## config.mk

```make
export PLATFORM = asap7
export DESIGN_NAME = sync_conditioner
export DESIGN_NICKNAME = d
export VERILOG_FILES = /design/src/rtl/sync_cond_pkg.sv /design/src/rtl/sync_channel.sv /design/src/rtl/sync_conditioner.sv
export SDC_FILE = /design/constraint.sdc
export NUM_CORES = 1
export LEC_CHECK = 0
export ABC_AREA = 0
export BUFFER_PORTS_ARGS = -buffer_cell BUFx2_ASAP7_75t_R
export CAP_MARGIN = 20
export CORE_ASPECT_RATIO = 0.8
export CORE_MARGIN = 1
export CORE_UTILIZATION = 50
export CORNER = BC
export CTS_BUF_LIST = BUFx16f_ASAP7_75t_R
export CTS_CLUSTER_DIAMETER = 40
export DETAILED_ROUTE_END_ITERATION = 6
export PLACE_DENSITY = 0.71
export SYNTH_ARGS = -nofsm -noshare
export SYNTH_HDL_FRONTEND = slang
export SYNTH_SLANG_ARGS = --single-unit
export TNS_END_PERCENT = 30
```

## constraint.sdc

```tcl
# times in ps, capacitances in fF
create_clock -name clk_50mhz_in -period 253 [get_ports clk_50mhz_in]
set_input_delay 75.9 -clock clk_50mhz_in [delete_from_list [all_inputs] [get_ports clk_50mhz_in]]
set_output_delay 75.9 -clock clk_50mhz_in [all_outputs]
set_load 1 [all_outputs]
```

## src/rtl/sync_cond_pkg.sv

```systemverilog
// Shared definitions for the sync conditioner.
//   state_t  : per-channel detection state (LOST / ACQUIRE / LOCKED)
//   MODE_*   : per-channel output mode codes presented on the mode port
package sync_cond_pkg;

  typedef enum logic [1:0] {
    ST_LOST    = 2'd0,
    ST_ACQUIRE = 2'd1,
    ST_LOCKED  = 2'd2
  } state_t;

  localparam logic [1:0] MODE_AUTO  = 2'b00;  // normalise using locked polarity
  localparam logic [1:0] MODE_NEG   = 2'b01;  // treat input as active low
  localparam logic [1:0] MODE_POS   = 2'b10;  // treat input as active high
  localparam logic [1:0] MODE_BLANK = 2'b11;  // hold output inactive

endpackage

```

## src/rtl/sync_channel.sv

```systemverilog
// One sync channel: 2-flop synchroniser, edge detect, high/low period
// measurement, loss timeout, polarity lock with hysteresis and the
// registered active-low output mux.
// Ports:
//   clk, rst_n  : clock, asynchronous active-low reset
//   sync_in     : raw asynchronous sync input, either polarity
//   mode        : output mode (MODE_AUTO/NEG/POS/BLANK)
//   sync_out_x  : registered normalised sync, active low
//   polarity    : locked polarity, 1 = positive-going pulses
//   present     : channel is not LOST
//   locked      : polarity is locked
module sync_channel
  import sync_cond_pkg::*;
#(
  parameter int CNT_W       = 16,
  parameter int TIMEOUT_CYC = 65000,
  parameter int LOCK_CNT    = 4
) (
  input  logic       clk,
  input  logic       rst_n,
  input  logic       sync_in,
  input  logic [1:0] mode,
  output logic       sync_out_x,
  output logic       polarity,
  output logic       present,
  output logic       locked
);

  localparam int                 AGREE_W   = $clog2(LOCK_CNT + 1);
  localparam logic [CNT_W-1:0]   TO_LAST   = CNT_W'(TIMEOUT_CYC - 1);
  // The counter reaches TIMEOUT_CYC-1 on the clock after it holds TIMEOUT_CYC-2.
  localparam logic [CNT_W-1:0]   TO_FIRE   = CNT_W'(TIMEOUT_CYC - 2);
  localparam logic [AGREE_W-1:0] AGREE_MAX = AGREE_W'(LOCK_CNT);

  logic [1:0]         sync_ff;
  logic               s, s_d, rise, any_edge;
  logic [CNT_W-1:0]   hi_cnt, lo_cnt, to_cnt;
  state_t             state, state_next;
  logic               cand, cand_next;
  logic [AGREE_W-1:0] agree, agree_next;
  logic               pol, pol_next;
  logic               decision, timeout;

  assign s        = sync_ff[1];
  assign rise     = s & ~s_d;
  assign any_edge = s ^ s_d;

  // NOTE: sequential state always uses non-blocking assignments so every
  // flop samples pre-clock values regardless of statement order.
  always_ff @(posedge clk or negedge rst_n) begin
    if (!rst_n) begin
      sync_ff <= '0;
      s_d     <= 1'b0;
    end else begin
      sync_ff <= {sync_ff[0], sync_in};
      s_d     <= s;
    end
  end

  // Period measurement and edge timeout; all counters saturate.
  always_ff @(posedge clk or negedge rst_n) begin
    if (!rst_n) begin
      hi_cnt <= '0;
      lo_cnt <= '0;
      to_cnt <= '0;
    end else begin
      if (any_edge)              to_cnt <= '0;
      else if (to_cnt != TO_LAST) to_cnt <= to_cnt + 1'b1;

      if (rise) begin
        hi_cnt <= '0;
        lo_cnt <= '0;
      end else if (s) begin
        if (hi_cnt != '1) hi_cnt <= hi_cnt + 1'b1;
      end else begin
        if (lo_cnt != '1) lo_cnt <= lo_cnt + 1'b1;
      end
    end
  end

  // NOTE: every signal assigned here gets a default first, so no path can
  // leave one unassigned and infer a latch.
  always_comb begin
    state_next = state;
    cand_next  = cand;
    agree_next = agree;
    pol_next   = pol;
    // A tie keeps the current candidate, so it counts as agreement.
    decision   = (hi_cnt == lo_cnt) ? cand : (hi_cnt < lo_cnt);
    // An edge in the timeout cycle restarts the counter instead.
    timeout    = !any_edge && (to_cnt == TO_FIRE);

    if (timeout) begin
      state_next = ST_LOST;
      agree_next = '0;
      pol_next   = 1'b0;
    end else if (rise) begin
      if (state == ST_LOST) begin
        // The partial period before the first rising edge is discarded.
        state_next = ST_ACQUIRE;
      end else begin
        if (decision == cand) begin
          if (agree != AGREE_MAX) agree_next = agree + 1'b1;
        end else begin
          cand_next  = decision;
          agree_next = AGREE_W'(1);
        end
        // Lock in ACQUIRE, or switch polarity in LOCKED; locked never drops.
        if (agree_next == AGREE_MAX) begin
          state_next = ST_LOCKED;
          pol_next   = cand_next;
        end
      end
    end
  end

  always_ff @(posedge clk or negedge rst_n) begin
    if (!rst_n) begin
      state <= ST_LOST;
      cand  <= 1'b0;
      agree <= '0;
      pol   <= 1'b0;
    end else begin
      state <= state_next;
      cand  <= cand_next;
      agree <= agree_next;
      pol   <= pol_next;
    end
  end

  // Output register; mode only steers the output, never the detection.
  always_ff @(posedge clk or negedge rst_n) begin
    if (!rst_n) begin
      sync_out_x <= 1'b1;
    end else begin
      case (mode)
        MODE_AUTO: sync_out_x <= (state == ST_LOCKED) ? (s ^ pol) : s;
        MODE_NEG:  sync_out_x <= s;
        MODE_POS:  sync_out_x <= ~s;
        default:   sync_out_x <= 1'b1;
      endcase
    end
  end

  assign polarity = pol;
  assign present  = (state != ST_LOST);
  assign locked   = (state == ST_LOCKED);

endmodule

```

## src/rtl/sync_conditioner.sv

```systemverilog
// NUM_CH-channel sync front end: one independent sync_channel per input.
// Ports:
//   clk_50mhz_in : system clock
//   reset_x      : asynchronous active-low reset
//   sync_in      : raw sync inputs, asynchronous, either polarity
//   mode         : 2 bits per channel (00 auto, 01 neg, 10 pos, 11 blank)
//   sync_out_x   : registered normalised sync, active low
//   polarity     : locked polarity per channel, 1 = positive-going
//   present      : channel active (not LOST)
//   locked       : polarity locked
module sync_conditioner
  import sync_cond_pkg::*;
#(
  parameter int NUM_CH      = 2,
  parameter int CNT_W       = 16,
  parameter int TIMEOUT_CYC = 65000,
  parameter int LOCK_CNT    = 4
) (
  input  logic                clk_50mhz_in,
  input  logic                reset_x,
  input  logic [NUM_CH-1:0]   sync_in,
  input  logic [2*NUM_CH-1:0] mode,
  output logic [NUM_CH-1:0]   sync_out_x,
  output logic [NUM_CH-1:0]   polarity,
  output logic [NUM_CH-1:0]   present,
  output logic [NUM_CH-1:0]   locked
);

  for (genvar i = 0; i < NUM_CH; i++) begin : g_ch
    sync_channel #(
      .CNT_W       (CNT_W),
      .TIMEOUT_CYC (TIMEOUT_CYC),
      .LOCK_CNT    (LOCK_CNT)
    ) u_ch (
      .clk        (clk_50mhz_in),
      .rst_n      (reset_x),
      .sync_in    (sync_in[i]),
      .mode       (mode[2*i +: 2]),
      .sync_out_x (sync_out_x[i]),
      .polarity   (polarity[i]),
      .present    (present[i]),
      .locked     (locked[i])
    );
  end

endmodule

```

## asap7_excerpts/config.mk

```make
# Some lines of asap7/config.mk
# A value set with ?= is a default, which the design's own settings replace.
export DONT_USE_CELLS          = *x1p*_ASAP7* *xp*_ASAP7*
export DONT_USE_CELLS          += SDF* ICG*
export IO_PLACER_H             ?= M4
export IO_PLACER_V             ?= M5
export PLACE_DENSITY ?= 0.60
export MIN_ROUTING_LAYER       ?= M2
export MIN_CLK_ROUTING_LAYER   ?= M4
export MAX_ROUTING_LAYER       ?= M7
```

## asap7_excerpts/tech.lef

```lef
# Some lines of asap7/lef/asap7_tech_1x_201209.lef
LAYER M1
  TYPE ROUTING ;
  DIRECTION VERTICAL ;
  PITCH 0.036 ;
  WIDTH 0.018 ;
END M1
LAYER M2
  TYPE ROUTING ;
  DIRECTION HORIZONTAL ;
  WIDTH 0.018 ;
  PITCH 0.045 0.036 ;
END M2
LAYER M3
  TYPE ROUTING ;
  DIRECTION VERTICAL ;
  PITCH 0.036 ;
  WIDTH 0.018 ;
END M3
LAYER M4
  TYPE ROUTING ;
  DIRECTION HORIZONTAL ;
  PITCH 0.048 ;
  WIDTH 0.024 ;
END M4
LAYER M5
  TYPE ROUTING ;
  DIRECTION VERTICAL ;
  PITCH 0.048 ;
  WIDTH 0.024 ;
END M5
LAYER M6
  TYPE ROUTING ;
  DIRECTION HORIZONTAL ;
  PITCH 0.064 ;
  WIDTH 0.032 ;
END M6
LAYER M7
  TYPE ROUTING ;
  DIRECTION VERTICAL ;
  PITCH 0.064 ;
  WIDTH 0.032 ;
  TYPE ROUTING ;
  DIRECTION VERTICAL ;
END M7
# Some lines of asap7/lef/asap7sc7p5t_28_R_1x_220121a.lef
SITE asap7sc7p5t
  CLASS CORE ;
  SIZE 0.054 BY 0.270 ;
END asap7sc7p5t
```

## asap7_excerpts/setRC.tcl

```tcl
# Some lines of asap7/setRC.tcl
# kohm/um and fF/um, for estimates until the routed wires are extracted.
set_layer_rc -layer M2 -resistance 4.62311E-02 -capacitance 1.84542E-01
set_layer_rc -layer M3 -resistance 3.63251E-02 -capacitance 1.53955E-01
set_layer_rc -layer M4 -resistance 2.03083E-02 -capacitance 1.89434E-01
set_layer_rc -layer M5 -resistance 1.93005E-02 -capacitance 1.71593E-01
set_layer_rc -layer M6 -resistance 1.18619E-02 -capacitance 1.76146E-01
set_layer_rc -layer M7 -resistance 1.25311E-02 -capacitance 1.47030E-01
set_wire_rc -signal -resistance 3.23151E-02 -capacitance 1.73323E-01
set_wire_rc -clock -resistance 5.13971E-02 -capacitance 1.44549E-01
```

## asap7_excerpts/cells.lib

```liberty
/* Parts of the Liberty data used for synthesis and timing (excerpt, values as in the source).
   Cells: for some kinds of gate, the type with the most total area after synthesis (run 1). It also
   covers part of the worst setup path after layout (run 1). Delay tables are given for some arcs of
   that path, cut to the rows and columns near its slews and loads. Of an arc's conditions, only
   those that set its delay on the path are kept. Further tables are examples, with their first few
   index points only. Units and nominal conditions, the same in each file, are given once. Other
   cells, attributes and tables are omitted. */
/* asap7/lib/NLDM/asap7sc7p5t_SIMPLE_RVT_FF_nldm_211120.lib.gz */
library (asap7sc7p5t_SIMPLE_RVT_FF_nldm_250407) {
  delay_model : table_lookup;
  capacitive_load_unit (1,ff);
  leakage_power_unit : "1pW";
  time_unit : "1ps";
  voltage_unit : "1V";
  nom_temperature : 0;
  nom_voltage : 0.77;
  operating_conditions (FF_0.77_0) {
    process : 1;
    temperature : 0;
    voltage : 0.77;
  }
  lu_table_template (delay_template_7x7) {
    variable_1 : input_net_transition;
    variable_2 : total_output_net_capacitance;
  }
  power_lut_template (power_template_7x7) {
    variable_1 : input_transition_time;
    variable_2 : total_output_net_capacitance;
  }
  cell (AND2x2_ASAP7_75t_R) {
    area : 0.08748;
    pin (Y) {
      direction : output;
      function : "(A * B)";
      timing () {
        related_pin : "B";
        timing_sense : positive_unate;
        timing_type : combinational;
        cell_rise (delay_template_7x7) {
          index_1 ("10, 20");
          index_2 ("1.44, 2.88");
          values ( \
            "16.0074, 18.5079", \
            "18.674, 21.1732" \
          );
        }
      }
    }
    pin (A) {
      direction : input;
      capacitance : 0.565527;
      rise_capacitance : 0.565527;
      fall_capacitance : 0.554236;
    }
    pin (B) {
      direction : input;
      capacitance : 0.577011;
      rise_capacitance : 0.576139;
      fall_capacitance : 0.577011;
    }
  }
  cell (NAND2x1_ASAP7_75t_R) {
    area : 0.08748;
    cell_leakage_power : 73.0228;
    leakage_power () {
      value : 73.0228;
    }
    pin (Y) {
      direction : output;
      function : "(!A) + (!B)";
      internal_power () {
        related_pin : "B";
        rise_power (power_template_7x7) {
          index_1 ("5, 10");
          index_2 ("0.72, 1.44");
          values ( \
            "0.258992, 0.283162", \
            "0.236216, 0.257186" \
          );
        }
      }
    }
    pin (A) {
      direction : input;
      capacitance : 1.07898;
      rise_capacitance : 1.07898;
      fall_capacitance : 1.04531;
    }
    pin (B) {
      direction : input;
      capacitance : 1.08055;
      rise_capacitance : 1.07894;
      fall_capacitance : 1.08055;
    }
  }
  cell (NOR2x1_ASAP7_75t_R) {
    area : 0.08748;
    pin (Y) {
      direction : output;
      function : "(!A * !B)";
      timing () {
        related_pin : "B";
        timing_sense : negative_unate;
        timing_type : combinational;
        cell_rise (delay_template_7x7) {
          index_1 ("10, 20");
          index_2 ("1.44, 2.88");
          values ( \
            "9.4301, 13.2457", \
            "11.9025, 16.3684" \
          );
        }
      }
    }
    pin (A) {
      direction : input;
      capacitance : 1.08944;
      rise_capacitance : 1.05275;
      fall_capacitance : 1.08944;
    }
    pin (B) {
      direction : input;
      capacitance : 1.10419;
      rise_capacitance : 1.10419;
      fall_capacitance : 1.10223;
    }
  }
  cell (OR3x2_ASAP7_75t_R) {
    area : 0.10206;
    pin (Y) {
      direction : output;
      function : "(A) + (B) + (C)";
      timing () {
        related_pin : "A";
        timing_sense : positive_unate;
        timing_type : combinational;
        cell_fall (delay_template_7x7) {
          index_1 ("20, 40, 80");
          index_2 ("1.44, 2.88, 5.76");
          values ( \
            "26.8068, 29.7121, 34.4338", \
            "32.2855, 35.246, 39.9826", \
            "40.2805, 43.2826, 48.1743" \
          );
        }
      }
    }
    pin (A) {
      direction : input;
      capacitance : 0.654571;
      rise_capacitance : 0.654571;
      fall_capacitance : 0.653536;
    }
    pin (B) {
      direction : input;
      capacitance : 0.613134;
      rise_capacitance : 0.601292;
      fall_capacitance : 0.613134;
    }
    pin (C) {
      direction : input;
      capacitance : 0.643408;
      rise_capacitance : 0.630368;
      fall_capacitance : 0.643408;
    }
  }
  cell (OR4x1_ASAP7_75t_R) {
    area : 0.10206;
    pin (Y) {
      direction : output;
      function : "(A) + (B) + (C) + (D)";
      timing () {
        related_pin : "A";
        timing_sense : positive_unate;
        timing_type : combinational;
        cell_fall (delay_template_7x7) {
          index_1 ("10, 20");
          index_2 ("1.44, 2.88");
          values ( \
            "25.6279, 30.3266", \
            "28.3186, 33.0125" \
          );
        }
      }
    }
    pin (A) {
      direction : input;
      capacitance : 0.65693;
      rise_capacitance : 0.65693;
      fall_capacitance : 0.65538;
    }
    pin (B) {
      direction : input;
      capacitance : 0.613645;
      rise_capacitance : 0.602144;
      fall_capacitance : 0.613645;
    }
    pin (C) {
      direction : input;
      capacitance : 0.612334;
      rise_capacitance : 0.599666;
      fall_capacitance : 0.612334;
    }
    pin (D) {
      direction : input;
      capacitance : 0.630443;
      rise_capacitance : 0.61667;
      fall_capacitance : 0.630443;
    }
  }
  cell (OR5x1_ASAP7_75t_R) {
    area : 0.11664;
    pin (Y) {
      direction : output;
      function : "(A) + (B) + (C) + (D) + (E)";
      timing () {
        related_pin : "E";
        timing_sense : positive_unate;
        timing_type : combinational;
        cell_fall (delay_template_7x7) {
          index_1 ("5, 10, 20, 40");
          index_2 ("1.44, 2.88, 5.76");
          values ( \
            "34.6834, 39.835, 48.3359", \
            "35.5111, 40.6736, 49.1681", \
            "36.968, 42.1233, 50.6051", \
            "39.3605, 44.5211, 53.0345" \
          );
        }
      }
    }
    pin (A) {
      direction : input;
      capacitance : 0.56734;
      rise_capacitance : 0.56734;
      fall_capacitance : 0.565436;
    }
    pin (B) {
      direction : input;
      capacitance : 0.522478;
      rise_capacitance : 0.511084;
      fall_capacitance : 0.522478;
    }
    pin (C) {
      direction : input;
      capacitance : 0.520474;
      rise_capacitance : 0.508527;
      fall_capacitance : 0.520474;
    }
    pin (D) {
      direction : input;
      capacitance : 0.52088;
      rise_capacitance : 0.508005;
      fall_capacitance : 0.52088;
    }
    pin (E) {
      direction : input;
      capacitance : 0.561649;
      rise_capacitance : 0.547954;
      fall_capacitance : 0.561649;
    }
  }
  cell (XNOR2x1_ASAP7_75t_R) {
    area : 0.17496;
    pin (Y) {
      direction : output;
      function : "(A * B) + (!A * !B)";
      timing () {
        related_pin : "B";
        timing_sense : positive_unate;
        timing_type : combinational;
        when : "A";
        cell_rise (delay_template_7x7) {
          index_1 ("20, 40, 80");
          index_2 ("0.72, 1.44");
          values ( \
            "16.9695, 18.4264", \
            "19.5197, 21.0044", \
            "23.2016, 24.7284" \
          );
        }
      }
    }
    pin (A) {
      direction : input;
      capacitance : 1.68122;
      rise_capacitance : 1.63658;
      fall_capacitance : 1.68122;
    }
    pin (B) {
      direction : input;
      capacitance : 1.69924;
      rise_capacitance : 1.68495;
      fall_capacitance : 1.69924;
    }
  }
  cell (XNOR2x2_ASAP7_75t_R) {
    area : 0.16038;
    cell_leakage_power : 154.365;
    leakage_power () {
      value : 154.365;
    }
    pin (Y) {
      direction : output;
      function : "(A * B) + (!A * !B)";
    }
    pin (A) {
      direction : input;
      capacitance : 1.08224;
      rise_capacitance : 1.07583;
      fall_capacitance : 1.08224;
    }
    pin (B) {
      direction : input;
      capacitance : 1.01434;
      rise_capacitance : 1.01434;
      fall_capacitance : 0.918217;
    }
  }
}
/* asap7/lib/NLDM/asap7sc7p5t_SEQ_RVT_FF_nldm_220123.lib */
library (asap7sc7p5t_SEQ_RVT_FF_nldm_220123) {
  lu_table_template (delay_template_7x7) {
    variable_1 : input_net_transition;
    variable_2 : total_output_net_capacitance;
  }
  power_lut_template (passive_power_template_7x1) {
    variable_1 : input_transition_time;
  }
  cell (DFFASRHQNx1_ASAP7_75t_R) {
    area : 0.37908;
    leakage_power () {
      value : 190.671;
    }
    pin (QN) {
      direction : output;
      function : "IQN";
      timing () {
        related_pin : "CLK";
        timing_sense : non_unate;
        timing_type : rising_edge;
        cell_fall (delay_template_7x7) {
          index_1 ("5, 10");
          index_2 ("1.44, 2.88");
          values ( \
            "40.4407, 46.7566", \
            "41.9779, 48.2945" \
          );
        }
      }
    }
    pin (CLK) {
      direction : input;
      capacitance : 0.503152;
      rise_capacitance : 0.503152;
      fall_capacitance : 0.502958;
      internal_power () {
        when : "(!D * !RESETN * !SETN * !QN)";
        rise_power (passive_power_template_7x1) {
          index_1 ("5, 10");
          values ( \
            "0.3345, 0.32966" \
          );
        }
      }
    }
    pin (D) {
      direction : input;
      capacitance : 0.623429;
      rise_capacitance : 0.623429;
      fall_capacitance : 0.620511;
    }
    pin (RESETN) {
      direction : input;
      capacitance : 0.802909;
      rise_capacitance : 0.802909;
      fall_capacitance : 0.800303;
    }
    pin (SETN) {
      direction : input;
      capacitance : 1.16446;
      rise_capacitance : 1.16211;
      fall_capacitance : 1.16446;
    }
    ff (IQN,IQNN) {
      clear : "!SETN";
      clocked_on : "CLK";
      next_state : "!D";
      preset : "!RESETN";
    }
  }
}
```

Word level (Yosys, flattened, before mapping)
Index checks and enable logic that the tools add are counted.
W data, S select, Z words.
- latch bits: 0
- logic and storage cells: 162
- flip-flop bits (word level): 118
- memory bits (writable): 0
- input port bits: 8
- memories kept: 0
- memory bits (read-only): 0
- $lt $le $gt $ge: 2
- reductions and logical operators: 36
- multiply operators: 0
- bitwise gates (word level): 14
- div/mod/pow operators: 0
- shifts and indexed selects: 0
- equality and inequality tests: 26
- muxes and demuxes: 56
- add/sub/neg operators: 8
- operator list (kind ; number):
    $mux W16 ; 16
    $add A16 B1 Y16 const B ; 6
    $ne A16 B16 Y1 const B ; 6
    $mux W3 ; 16
    $eq A16 B16 Y1 ; 2
    $eq A16 B16 Y1 const B ; 2
    $lt A16 B16 Y1 ; 2
    $reduce_bool A2 Y1 ; 14
    $mux W2 ; 8
    $reduce_and A2 Y1 ; 8
    $mux W1 ; 14
    $reduce_and A3 Y1 ; 4
    $eq A2 B2 Y1 const B ; 4
    $logic_not A2 Y1 ; 4
    $not A1 Y1 ; 8
    $add A3 B1 Y3 const B ; 2
    $eq A3 B3 Y1 const B ; 2
    $ne A3 B3 Y1 const B ; 2
    $pmux W1 S3 ; 2
    $reduce_bool A3 Y1 ; 2
    $eq A2 B1 Y1 const B ; 2
    $ne A2 B1 Y1 const B ; 2
    $ne A2 B2 Y1 const B ; 2
    $xor A1 B1 Y1 ; 4
    4 further kinds ; 8

Depth between registers and ports, before layout
Gate-level depths: netlist (run 1).
- depth after elaboration: 12
- gate-level depth with buffers: 10
- gate-level depth less buffers: 8

Modules after synthesis
From an unflattened synthesis (run 1), not the netlist that was laid out.
- cells, all modules: 792
- area, all modules: 109.088 um^2
- modules (own cells, without submodules) (module ; area an instance (um^2) ; cells an instance ; instances):
    sync_channel ; 54.544 ; 396 ; 2

Worst setup path before layout (run 1)
No wires, ideal clock.
- kind: reg2reg
- start point: register g_ch[0].u_ch.hi_cnt[3]
- end point: register g_ch[0].u_ch.hi_cnt[11]
- setup slack: -30.9 ps
- buffers on the path: 0
- stages on the path, launching flop included: 9
- clock period less this slack: 283.9 ps
- arrival time: 269.4 ps
- path through: DFFASRHQNx1 OR4x2 OR5x1 OR3x1 OAI21x1 OR3x2 OR2x6 XOR2x1 AND2x4
- cells in the longest elaborated chain, start to end: 4
- ends and longest elaborated chain (what ; RTL line ; text):
    start, declared ; sync_channel.sv:37 ; logic [CNT_W-1:0] hi_cnt, lo_cnt, to_cnt;
    start signal, assigned ; sync_channel.sv:74 ; if (hi_cnt != '1) hi_cnt <= hi_cnt + 1'b1;
    $add A16 B1 Y16 ; sync_channel.sv:74 ;
    $mux W16 ; sync_channel.sv:74 ;
    $mux W16 ; sync_channel.sv:73 ; end else if (s) begin
    $mux W16 ; sync_channel.sv:70 ; if (rise) begin
Several ways; a longest one is shown, not always the timed one. The select of a mux whose other input is x is not followed.
A chain may end at the register's enable or synchronous reset.

Final worst setup path (run 1)
- start point: register g_ch[0].u_ch.to_cnt[2]
- end point: register g_ch[0].u_ch.to_cnt[15]
- cells in the longest elaborated chain, start to end: 3
- ends and longest elaborated chain (what ; RTL line ; text):
    start, declared ; sync_channel.sv:37 ;
    start signal, assigned ; sync_channel.sv:68 ; else if (to_cnt != TO_LAST) to_cnt <= to_cnt + 1'b1;
    $add A16 B1 Y16 ; sync_channel.sv:68 ;
    $mux W16 ; sync_channel.sv:68 ;
    $mux W16 ; sync_channel.sv:67 ; if (any_edge) to_cnt <= '0;
Several ways; a longest one is shown, not always the timed one. The select of a mux whose other input is x is not followed.

Use of the excerpt's cells after synthesis (run 1)
- cells by type (library cell ; number ; area (um^2)):
    DFFASRHQNx1 ; 118 ; 44.731
    NAND2x1 ; 54 ; 4.724
    XNOR2x2 ; 29 ; 4.651
    AND2x2 ; 40 ; 3.499
    NOR2x1 ; 29 ; 2.537
    OR5x1 ; 16 ; 1.866
    OR4x1 ; 14 ; 1.429
    OR3x2 ; 4 ; 0.408
    XNOR2x1 ; 1 ; 0.175
    types not in the excerpt (35) ; 444 ; 41.888
    all cells ; 749 ; 105.909

Cell delays on the worst setup path of the routed design (run 1)
Extracted parasitics: loads include the wires, and delays are computed at the effective capacitance, not at the whole load.
- kind: reg2reg
- clock arrival at the launching flip-flop: 45.9 ps
- arcs (library cell ; arc ; edges ; wire delay to the input (ps) ; input slew (ps) ; fanout ; output load (fF) ; cell delay (ps)):
    DFFASRHQNx1 ; CLK -> QN ; rise -> fall ; 0.0 ; 8.8 ; 2 ; 1.51 ; 41.9
    OR5x1 ; E -> Y ; fall -> fall ; 0.1 ; 19.4 ; 2 ; 1.61 ; 37.4
    OR3x1 ; A -> Y ; fall -> fall ; 0.2 ; 16.4 ; 2 ; 1.50 ; 23.7
    OR3x1 ; A -> Y ; fall -> fall ; 0.1 ; 13.0 ; 4 ; 3.35 ; 27.9
    OR3x2 ; A -> Y ; fall -> fall ; 0.4 ; 22.3 ; 2 ; 1.83 ; 28.1
    OR4x1 ; A -> Y ; fall -> fall ; 0.2 ; 11.5 ; 2 ; 1.97 ; 27.7
    NOR2x1 ; B -> Y ; fall -> rise ; 0.2 ; 17.2 ; 2 ; 2.33 ; 13.8
    XNOR2x1 ; B -> Y ; rise -> rise ; 0.1 ; 20.5 ; 1 ; 0.72 ; 17.0
    AND2x2 ; B -> Y ; rise -> rise ; 0.1 ; 15.1 ; 1 ; 0.68 ; 16.0
- arrival time: 281.0 ps
- data required time: 285.6 ps
- setup slack: 4.7 ps

==> qor.txt, run 1 <==
Vias/cell = 7.14
Max-cap violations = 0
post-synthesis adder-cell area fraction = 0.372%
total routed wirelength = 1.93 mm
pwr/cell area = 18,200 nW/um^2
placed cells = 1,030
Synth Register Bits = 118
compound-cell area share of the yosys netlist = 19.5%
f_max = 4.03 GHz
Worst Hold Path EP = g_ch[1].u_ch.sync_ff[0]
TritonCTS clock tree = done
Die W = 18.3 microns
Initial Util = 51.5%
reg-to-reg startpoint = g_ch[0].u_ch.to_cnt[2]
Max-Slew Margin vs Limit = 66.2%
first-pass GRT wire length = 3.19 mm
Req. time, crit path = 286 ps
Synth Warn # = 1
Final Cell Area = 128 sq um
DRC viols = 0
R2R depth = 8
CTS root buffer = BUFx16f
clock latency at the later pin of the worst-skew pair = 47 ps
Pleak = 73.9 nW
most used routing layer = M2
# clock sinks = 118
largest net degree at the start of global routing = 36
setup violators final = 0
Slew @ Worst Pin = 108 ps
Avg Synthesized Cell Area = 0.141 sq um
Worst R2R Setup Slack = 5 ps
Top FF cell, synth = DFFASRHQNx1
Core Area = 206 sq um
P&R area growth vs syn = 20.6%
Hold-fix buffers, CTS = 0
sequential share of the synthesized area = 42.2%
CP endpoint kind = flop
drt pass-1 iters = 3
Die ar. = 274 sq um
num rows = 47
Arr. time, crit path = 281 ps
Overflow after GRT = 0
CTS Buf Count = 17
CP Class = flop to flop
Post-Syn Area = 106 sq um
Worst Hold Class = input port to flop
Cells after Synth = 749
worst-path maximum fanout = 4
RSZ-0062 raised after global routing = true
final net count = 969
status = finished, final reports clean
Final GP Congestion = 0.566
Period Utilization, post-route = 98.1%
Post-DRT Antenna Nets = 0
simple-gate share of the synthesized area = 26.2%
WHS Path Cells = 1
PortBufs = 15
Setup crit start kind = flop
largest family of logic cells by synthesized area = simple AND/OR/NAND/NOR gates
die height = 15.0 microns
peak supply drop = 12.1 mV
Routed WL per cell = 1.80 microns
asr flop ratio synth = 100%
Via Count = 7,624
Yosys top cell area share = 42.2%
non-filler instance count after layout = 1,068
Unique masters post-synth = 44
Iteration-0 DRC Markers = 221
Period minus WS final = 248 ps
gr usage total = 8.74%
M4 Use GR = 2.46%
post-DP HPWL = 1.43 mm
H-tree depth = 4
share of cells above drive strength 1 = 34.1%
Inserted Diodes = 0
Clock Skew = 5.02 ps
IO Pins = 16
top cell type by total area after synthesis = DFFASRHQNx1
Slew Limit Fails = 0
M3 Use GR = 16.6%
min-delay src = sync_in[1]
Clock Pin Slew Worst Setup and Hold Paths = 9 ps
vias in the first global route = 6,718
M2 Use GR = 22.2%
FF-to-FF End = g_ch[0].u_ch.to_cnt[15]
Placed Area = 120 sq um
XOR/XNOR Fraction of Synth Area = 5.93%
maximum buffer depth of the clock tree = 2
Fin. Hold Viols = 0
synth top area cells = DFFASRHQNx1 (42%), NAND2x1 (4.5%), XNOR2x2 (4.4%), AND3x1 (4.1%), OR3x1 (3.6%)
[metrics by stage]
step	setup WS (ps)	TNS, ps	utilization (%)	power [W]	hold slack, ps
2_1_floorplan	-28.0	-119	-	0.00121	30.8
3_3_place_gp	0.901	0	58.5	0.00132	31.3
3_5_place_dp	0.0427	0	58.5	0.00133	31.5
4_1_cts	0.409	0	61.8	0.00234	26.2
5_1_grt	-3.29	-6.50	62.1	0.00240	26.4
6_report	4.68	0	62.1	0.00233	28.9
[area by class of cell]
class | count | area (sq um)
Clock inverter | 15 | 1.11
Clock buffer | 17 | 5.45
Tap cell | 94 | 2.74
Multi-Input combinational cell | 517 | 55.4
Timing Repair Buffer | 109 | 9.62
Tie cell | 118 | 5.16
Sequential cell | 118 | 44.7
Inverter | 80 | 3.50
Fill cell | 1055 | 77.9
[synth_stat cells (16+ instances only)]
| library cell | instances |
|---|---|
| AND2x2 | 40 |
| OAI21x1 | 27 |
| AOI21x1 | 17 |
| OA211x2 | 23 |
| AND3x1 | 50 |
| OR2x2 | 30 |
| NOR2x1 | 29 |
| XNOR2x2 | 29 |
| INVx1 | 80 |
| BUFx2 | 28 |
| OA21x2 | 35 |
| AO21x1 | 33 |
| OR5x1 | 16 |
| NAND2x1 | 54 |
| OR3x1 | 44 |
| DFFASRHQNx1 | 118 |
[placed cells by master (no fill, tap or decap), types with 32 or more instances in the layout]
cell	synthesis	routed
DFFASRHQNx1	118	118
TIEHIx1	1	118
BUFx3	5	90
INVx1	80	81
NAND2x1	54	54
AND3x1	50	49
OR3x1	44	44
AND2x2	40	40
OA21x2	35	35
AO21x1	33	32
[what timing repair did]
| action | CTS | global route |
|---|---|---|
| resized for setup | 1 | 4 |
| pin swaps | 1 | 9 |
| setup buffers | 1 | 5 |
| hold endpoints to repair | 0 | 0 |
| endpoints found under the setup margin | 3 | 13 |
[critical path: stages, from the launching register on]
cell and delay [ps]:
DFFASRHQNx1 42, OR5x1 37, OR3x1 24, OR3x1 28, OR3x2 28, OR4x1 28
NOR2x1 14, XNOR2x1 17, AND2x2 16
[registers in the layout, indices dropped and copies added (netlist names)]
name	count
g_ch.u_ch.agree	6
g_ch.u_ch.cand	2
g_ch.u_ch.hi_cnt	32
g_ch.u_ch.lo_cnt	32
g_ch.u_ch.polarity	2
g_ch.u_ch.s_d	2
g_ch.u_ch.state	4
g_ch.u_ch.sync_ff	4
g_ch.u_ch.sync_out_x	2
g_ch.u_ch.to_cnt	32
[worst max-delay path by stage]
stage               depth (start not counted)                 endpoint                    from  slack [ps]
floorplan                                   8  g_ch[0].u_ch.hi_cnt[11]  g_ch[0].u_ch.hi_cnt[3]         -28
global placement                            8  g_ch[0].u_ch.to_cnt[15]  g_ch[0].u_ch.to_cnt[4]         0.9
detailed placement                          8  g_ch[0].u_ch.to_cnt[15]  g_ch[0].u_ch.to_cnt[4]        0.04
CTS                                         8    g_ch[1].u_ch.state[1]  g_ch[1].u_ch.lo_cnt[7]         0.4
global route                                8  g_ch[0].u_ch.to_cnt[15]  g_ch[0].u_ch.to_cnt[2]          -3
finish                                      8  g_ch[0].u_ch.to_cnt[15]  g_ch[0].u_ch.to_cnt[2]           5
[report_power, final]
| group | switching [W] | leakage, nW | internal, W |
|---|---|---|---|
| clock | 0.000367 | 6.29 | 0.000639 |
| combinational | 0.000326 | 55.2 | 0.000350 |
| sequential | 0.0000776 | 12.4 | 0.000570 |
[cells by family (layout without fill, tap and decap cells)]
logic type | count (synthesis) | in the layout
buffers and inverters | 113 | 221
and+or+nand+nor | 300 | 300
AOI/OAI and AO/OA | 175 | 175
DFF | 118 | 118
other | 1 | 118
xor gates and xnor gates | 39 | 39
adders and majority gates | 3 | 3
[layer usage]
metal  routed length, microns  up-vias
M6                          0        0
M5                         21        0
M1                          -     2910
M2                        798     4292
M3                        932      397
M4                        173       25
M7                          0        -
No activity file was read; power rests on OpenSTA's default activity.
==> run 2, diff against run 1 <==
--- a/config.mk
+++ b/config.mk
@@ -15,7 +15,7 @@
 export CTS_BUF_LIST = BUFx16f_ASAP7_75t_R
 export CTS_CLUSTER_DIAMETER = 40
 export DETAILED_ROUTE_END_ITERATION = 6
-export PLACE_DENSITY = 0.71
+export PLACE_DENSITY = 0.68
 export SYNTH_ARGS = -nofsm -noshare
 export SYNTH_HDL_FRONTEND = slang
 export SYNTH_SLANG_ARGS = --single-unit
==> constraint.sdc (replaced) <==
# times in ps, capacitances in fF
create_clock -name clk_50mhz_in -period 260 [get_ports clk_50mhz_in]
set_input_delay 78 -clock clk_50mhz_in [delete_from_list [all_inputs] [get_ports clk_50mhz_in]]
set_output_delay 78 -clock clk_50mhz_in [all_outputs]
set_load 1 [all_outputs]
==> run 2 against run 1 <==
  * Register-to-register slack got worse by 2 ps
  * Via count fell by 2.2%
  * Sequential share of layout area rose by 0.64 points
  * Critical path depth did not move
  * Non-clock buffer count fell by 21
  * Worst hold slack got worse by 0.74 ps
  * Wire length rose by 3.4%
  * Die area did not move
  * Utilization fell by 1.1 points
  * Global-route usage rose by 0.21 points
  * Largest power group unchanged
==> qor.txt, run 2 (same netlist as run 1, synthesis figures left out) <==
final core utilization = 61.0% (-1.1 points)
final net count = 948 (-2.2%)
Arr. time, crit path = 287 ps (+6 ps)
total routed wirelength = 1.99 mm (+3.4%)
Req. time, crit path = 290 ps (+4 ps)
status = finished, final reports clean
H-tree depth = 4 (unchanged)
Period minus WS final = 258 ps (+9.20 ps)
Clock Pin Slew Worst Setup and Hold Paths = 9 ps (about the same)
clock power share = 42.5% (-0.7 points)
sw power = 0.000740 W (-4.0%)
maximum buffer depth of the clock tree = 2 (unchanged)
Slowest-stage cell, CP = DFFASRHQNx1
Vias/cell = 7.13 (-0.19%)
Inserted Diodes = 0 (unchanged)
IO Pins = 16 (unchanged)
CP Cell Sequence = INVx1 > OA22x2 > AND5x1 > AND3x1 > AO31x2 > OA31x2 > AND4x1 > OA21x2
post-DP HPWL = 1.48 mm (+3.4%)
largest net degree at the start of global routing = 43 (+19%)
Slew Limit Fails = 0 (unchanged)
combinational share of power = 29.5% (+0.5 points)
CTS root buffer = BUFx16f
peak supply drop = 11.4 mV (-5.3%)
most frequent cells in the layout = DFFASRHQNx1 (118), TIEHIx1 (118), INVx1 (82), BUFx3 (70), NAND2x1 (54)
Core Area = 206 sq um (unchanged)
Max-Slew Margin vs Limit = 64.6% (-1.6 points)
drt pass-1 iters = 4 (+1)
Final GP Congestion = 0.577 (+1.9%)
sequential share of power = 27.9% (about the same)
pwr/cell area = 17,900 nW/um^2 (-1.8%)
critical path's largest stage delay = 51 ps (+9 ps)
die height = 15.0 microns (unchanged)
clock latency at the later pin of the worst-skew pair = 50 ps (+2 ps)
PortBufs = 15 (unchanged)
Pleak = 70.4 nW (-4.7%)
Clock Skew = 7.31 ps (+2.29 ps)
Die W = 18.3 microns (unchanged)
placed cells = 1,009 (-2.0%)
Iteration-0 DRC Markers = 209 (-5.4%)
Via Count = 7,460 (-2.2%)
vias in the first global route = 6,977 (+3.9%)
TritonCTS clock tree = done
Max-cap violations = 0 (unchanged)
Worst R2R Setup Slack = 2 ps (-2 ps)
RSZ-0062 raised after global routing = true
setup violators final = 0 (unchanged)
CTS Buf Count = 17 (unchanged)
share of cells above drive strength 1 = 32.3% (-1.8 points)
P&R area growth vs syn = 18.4%
setup tns final = 0 ps (unchanged)
Routed WL per cell = 1.90 microns (+5.5%)
Slew @ Worst Pin = 113 ps (+5.16 ps)
Worst Hold Class = input port to flop
num rows = 47 (unchanged)
Setup crit start kind = flop
gr usage total = 8.95% (+0.21 points)
CP endpoint kind = flop
largest registers = g_ch.u_ch.hi_cnt: 32 flops, g_ch.u_ch.lo_cnt: 32 flops, g_ch.u_ch.to_cnt: 32 flops
non-filler instance count after layout = 1,047 (-2.0%)
Sw Ratio = 33.0% (-0.14 points)
CP Class = flop to flop
Fin. Hold Viols = 0 (unchanged)
Initial Util = 51.5% (unchanged)
Period Utilization, post-route = 99.0% (+0.89 points)
Die ar. = 274 sq um (unchanged)
overall power = 0.00225 W (-3.6%)
Hold-fix buffers, CTS = 0 (unchanged)
cell internal pwr = 0.00151 W (-3.4%)
# clock sinks = 118 (unchanged)
worst-path maximum fanout = 7 (+3)
Post-DRT Antenna Nets = 0 (unchanged)
Overflow after GRT = 0 (unchanged)
first-pass GRT wire length = 3.29 mm (+3.2%)
f_max = 3.88 GHz (-3.6%)
DRC viols = 0 (unchanged)
[run 2: changes by cell type in the layout (fill, tap and decap cells not counted), sizes merged]
cell	previous run	this run
BUF	126	105
[run 2: repair_timing]
| item | in CTS | in global routing |
|---|---|---|
| cloned | 0 | 0 |
| pin swaps | 1 | 4 |
| resized for setup | 0 | 1 |
| setup buffers | 1 | 5 |
| setup endpoints to repair | 2 | 10 |
[run 2: power by group through the flow]
stage | sequential (W) | clock, W | combinational [W]
after floorplan | 0.000633 | 0 | 0.000548
after detailed placement | 0.000634 | 0 | 0.000651
after CTS | 0.000628 | 0.000964 | 0.000654
after global placement | 0.000631 | 0 | 0.000641
final | 0.000628 | 0.000955 | 0.000663
after global routing | 0.000633 | 0.000990 | 0.000692
[run 2: routing by layer]
| metal | vias to the layer above | routed length [microns] | track usage (%) |
|---|---|---|---|
| M1 | 2869 | - | - |
| M2 | 4205 | 778 | 21.0 |
| M3 | 364 | 1040 | 18.6 |
| M4 | 22 | 151 | 2.01 |
| M5 | 0 | 23 | 1.90 |
| M6 | 0 | 0 | 0 |
| M7 | - | 0 | 0 |
[run 2: area by class of cell]
type / instances / area (sq um)
Multi-Input combinational cell: 517 / 55.2
Clock inverter: 15 / 0.919
Inverter: 80 / 3.50
Tap cell: 94 / 2.74
Timing Repair Buffer: 88 / 7.73
Fill cell: 1051 / 80.2
Tie cell: 118 / 5.16
Sequential cell: 118 / 44.7
Clock buffer: 17 / 5.45
[run 2: through the flow]
step                hold slack [ps]  area (sq um)  setup WS (ps)
global route                   27.3           125          -4.69
detailed placement             31.7           118           3.27
CTS                            27.2           125          0.179
finish                         28.2           125           2.49
floorplan                      30.8           111          -21.0
global placement               31.3           118           7.36
[run 2: final timing paths]
check                                         from  cells after the start                       to
min in group asynchronous                  reset_x                      1   g_ch[1].u_ch.to_cnt[8]
max                         g_ch[1].u_ch.lo_cnt[8]                      8    g_ch[1].u_ch.state[1]
min                                     sync_in[0]                      1  g_ch[0].u_ch.sync_ff[0]
min reg2reg                g_ch[0].u_ch.sync_ff[0]                      1  g_ch[0].u_ch.sync_ff[1]
max reg2reg                 g_ch[1].u_ch.lo_cnt[8]                      8    g_ch[1].u_ch.state[1]
max in group asynchronous                  reset_x                      2   g_ch[0].u_ch.hi_cnt[7]
[run 2: critical path: cells and delay by family, from the launching register on]
family          cells  cell delay, ps
buf+inv             1              21
compound gates      4              87
flops               1              51
simple gates        3              81
==> run 3, diff against run 2 <==
--- a/config.mk
+++ b/config.mk
@@ -5,9 +5,8 @@
 export SDC_FILE = /design/constraint.sdc
 export NUM_CORES = 1
 export LEC_CHECK = 0
-export ABC_AREA = 0
+export ABC_AREA = 1
 export BUFFER_PORTS_ARGS = -buffer_cell BUFx2_ASAP7_75t_R
-export CAP_MARGIN = 20
 export CORE_ASPECT_RATIO = 0.8
 export CORE_MARGIN = 1
 export CORE_UTILIZATION = 50
==> run 3 against run 2 <==
  * Global-route usage decreased by 0.42 points
  * Power is 6.0% higher
  * Sequential share of layout area fell by 4.3 points
  * Sequential cell count stayed put
  * Sequential power fell by 5.1%
  * Clock skew fell by 2.3 ps
  * Maximum frequency up 1.4%
  * Largest cell class unchanged
==> qor.txt, run 3 <==
status = finished, final reports clean
Die W = 19.4 microns (+6.2%)
Synth Register Bits = 118 (unchanged)
sequential share of power = 25.0% (-2.9 points)
Clock Skew = 4.98 ps (-2.34 ps)
# clock sinks = 118 (unchanged)
drt pass-1 iters = 4 (unchanged)
Max-Slew Margin vs Limit = 67.1% (+2.5 points)
Post-DRT Antenna Nets = 0 (unchanged)
Final Cell Area = 143 sq um (+14%)
Sw Ratio = 37.2% (+4.2 points)
Avg Synthesized Cell Area = 0.127 sq um (-10%)
TritonCTS clock tree = done
Routed WL per cell = 1.63 microns (-14%)
post-DP HPWL = 1.58 mm (+6.8%)
Inserted Diodes = 0 (unchanged)
top cell type by total area after synthesis = DFFASRHQNx1
top-count cell post-synth = INVx1
Final GP Congestion = 0.553 (-4.1%)
Setup crit start kind = flop
gr usage total = 8.53% (-0.42 points)
CP endpoint kind = flop
DRC viols = 0 (unchanged)
overall power = 0.00238 W (+6.0%)
setup tns final = 0 ps (unchanged)
Final WS setup = 6.14 ps (+3.66 ps)
Placed Area = 135 sq um (+14%)
reg-to-reg startpoint = g_ch[1].u_ch.lo_cnt[12]
IO Pins = 16 (unchanged)
vias in the first global route = 7,368 (+5.6%)
top cell types by occurrence after synthesis = INVx1 (163), NAND2x1 (139), DFFASRHQNx1 (118)
Top FF cell, synth = DFFASRHQNx1
WL M2 = 948 microns (+22%)
peak supply drop = 9.74 mV (-15%)
first-pass GRT wire length = 3.45 mm (+4.9%)
Fin. Hold Viols = 0 (unchanged)
total routed wirelength = 2.09 mm (+4.8%)
P&R area growth vs syn = 17.8%
final net count = 1,169 (+23%)
CTS root buffer = BUFx16f
Via Count = 8,322 (+12%)
largest net degree at the start of global routing = 35 (-19%)
top sig layer = M5
num rows = 51 (+8.5%)
CTS Buf Count = 17 (unchanged)
post-place setup slack = 4.59 ps (+1.32 ps)
Hold-fix buffers, CTS = 0 (unchanged)
CP Class = flop to flop
Unique masters post-synth = 38 (-14%)
Clock Pin Slew Worst Setup and Hold Paths = 9 ps (about the same)
Arr. time, crit path = 284 ps (-3 ps)
sequential share of the synthesized area = 36.9% (-5.3 points)
Period Utilization, post-route = 97.6% (-1.4 points)
WHS = 30.3 ps (+2.11 ps)
Yosys top cell area share = 36.9% (-5.3 points)
Post-Syn Area = 121 sq um (+14%)
M4 routed WL = 163 microns (+7.9%)
Die ar. = 309 sq um (+13%)
combinational share of power = 32.6% (+3.1 points)
pwr/cell area = 16,700 nW/um^2 (-6.9%)
asr flop ratio synth = 100% (unchanged)
min-delay src = sync_in[0]
worst-path maximum fanout = 6 (-1)
maximum buffer depth of the clock tree = 2 (unchanged)
Period minus WS final = 254 ps (-3.66 ps)
Core Area = 239 sq um (+16%)
f_max = 3.94 GHz (+1.4%)
RSZ-0062 raised after global routing = true
Initial Util = 50.8% (-0.74 points)
cell internal pwr = 0.00150 W (-0.68%)
clock power share = 42.4% (about the same)
Req. time, crit path = 290 ps (about the same)
Slew Limit Fails = 0 (unchanged)
most frequent cells in the layout = INVx1 (163), NAND2x1 (138), DFFASRHQNx1 (118), TIEHIx1 (118), NOR2x1 (100)
largest registers = g_ch.u_ch.hi_cnt: 32 flops, g_ch.u_ch.lo_cnt: 32 flops, g_ch.u_ch.to_cnt: 32 flops
Vias/cell = 6.52 (-8.5%)
Max-cap violations = 0 (unchanged)
Worst Setup SP = g_ch[1].u_ch.lo_cnt[12]
synth top area cells = DFFASRHQNx1 (37%), NAND2x1 (10%), NOR2x1 (7.2%), OAI21x1 (6.2%), INVx1 (5.9%)
die height = 15.9 microns (+6.0%)
fillers = 1,263 (+20%)
sw power = 0.000885 W (+20%)
Synth Warn # = 1 (unchanged)
Worst Hold Class = input port to flop
share of cells above drive strength 1 = 22.3% (-10 points)
M3 WL = 955 microns (-7.7%)
Cells after Synth = 954 (+27%)
clock latency at the later pin of the worst-skew pair = 48 ps (about the same)
setup violators final = 0 (unchanged)
Pleak = 80.9 nW (+15%)
PortBufs = 15 (unchanged)
Iteration-0 DRC Markers = 131 (-37%)
leading cell type in the layout, fill and taps excluded = INVx1
Overflow after GRT = 0 (unchanged)
Slew @ Worst Pin = 105 ps (-7.93 ps)
H-tree depth = 4 (unchanged)
run 3: changes by cell type in the layout (fill, tap and decap cells not counted), sizes merged, moves of 30 or more:
cell	delta
INV	+87
NAND2	+89
NOR2	+75
OAI21	+37
OR2	-30
OR3	-47
XOR2	+30
run 3: path summary, 6_finish.rpt:
path	end	slack, ps	depth (start not counted)
setup / recovery	g_ch[1].u_ch.state[0]	6	11
hold / removal	g_ch[0].u_ch.sync_ff[0]	30	1
setup reg to reg	g_ch[1].u_ch.state[0]	6	11
hold reg to reg	g_ch[0].u_ch.sync_ff[1]	31	1
max in group asynchronous	g_ch[1].u_ch.to_cnt[7]	146	2
min in group asynchronous	g_ch[1].u_ch.lo_cnt[3]	40	1
run 3: per-stage QoR:
step,std cells,util (%)
6_report,1276,59.8
5_1_grt,1276,59.8
4_1_cts,1267,59.4
3_5_place_dp,1235,56.6
3_3_place_gp,1235,56.6
2_1_floorplan,1071,-
run 3: routing by layer:
layer | global-route usage (%) | vias to the layer above
M5 | 1.45 | 0
M2 | 22.1 | 4675
M3 | 15.9 | 302
M4 | 2.26 | 19
M6 | 0 | 0
M1 | - | 3326
M7 | 0 | -
run 3: layout make-up:
cell class	instances	area [sq um]	share of cell area [%]
flip-flops and latches	118	44.7	31.3
multi-input cells	634	66.5	46.6
clock inverters	15	1.28	0.899
inverters	167	7.39	5.18
well taps	102	2.97	2.08
tie cells	118	5.16	3.61
repair buffers	105	9.30	6.51
clock buffers	17	5.45	3.82
run 3: cell families (layout without fill, tap and decap cells):
family                   count (synthesis)  in the layout  synth area share (%)
AND/OR/NAND/NOR                        387            388                  30.0
buffers and inverters                  202            304                  8.36
AO/OA/AOI/OAI                          198            198                  18.4
flip-flops                             118            118                  36.9
XOR/XNOR                                47             47                  6.22
adder cells (fa/ha/maj)                  1              1                 0.108
other                                    1            118                0.0361
run 3: power groups by stage:
stage / combinational [W] / clock, W / sequential, W
after floorplan: 0.000656 / 0 / 0.000608
after global placement: 0.000768 / 0 / 0.000603
after detailed placement: 0.000772 / 0 / 0.000604
after CTS: 0.000775 / 0.00102 / 0.000597
after global routing: 0.000818 / 0.00104 / 0.000601
final: 0.000776 / 0.00101 / 0.000596
run 3: critical path, stage by stage, from the launching register on:
cell and delay [ps]:
DFFASRHQNx1 59, INVx1 19, AOI22x1 11, NAND3x1 22
NOR2x1 19, NAND3x1 19, OAI21x1 17, NAND2x1 16
AOI21x1 16, NAND2x1 13, AOI21x1 12, OAI21x1 11
run 3: what timing repair did:
item,CTS,global route
hold endpoints to repair,0,0
setup buffers,0,8
resized for setup,0,5
setup endpoints to repair,0,29
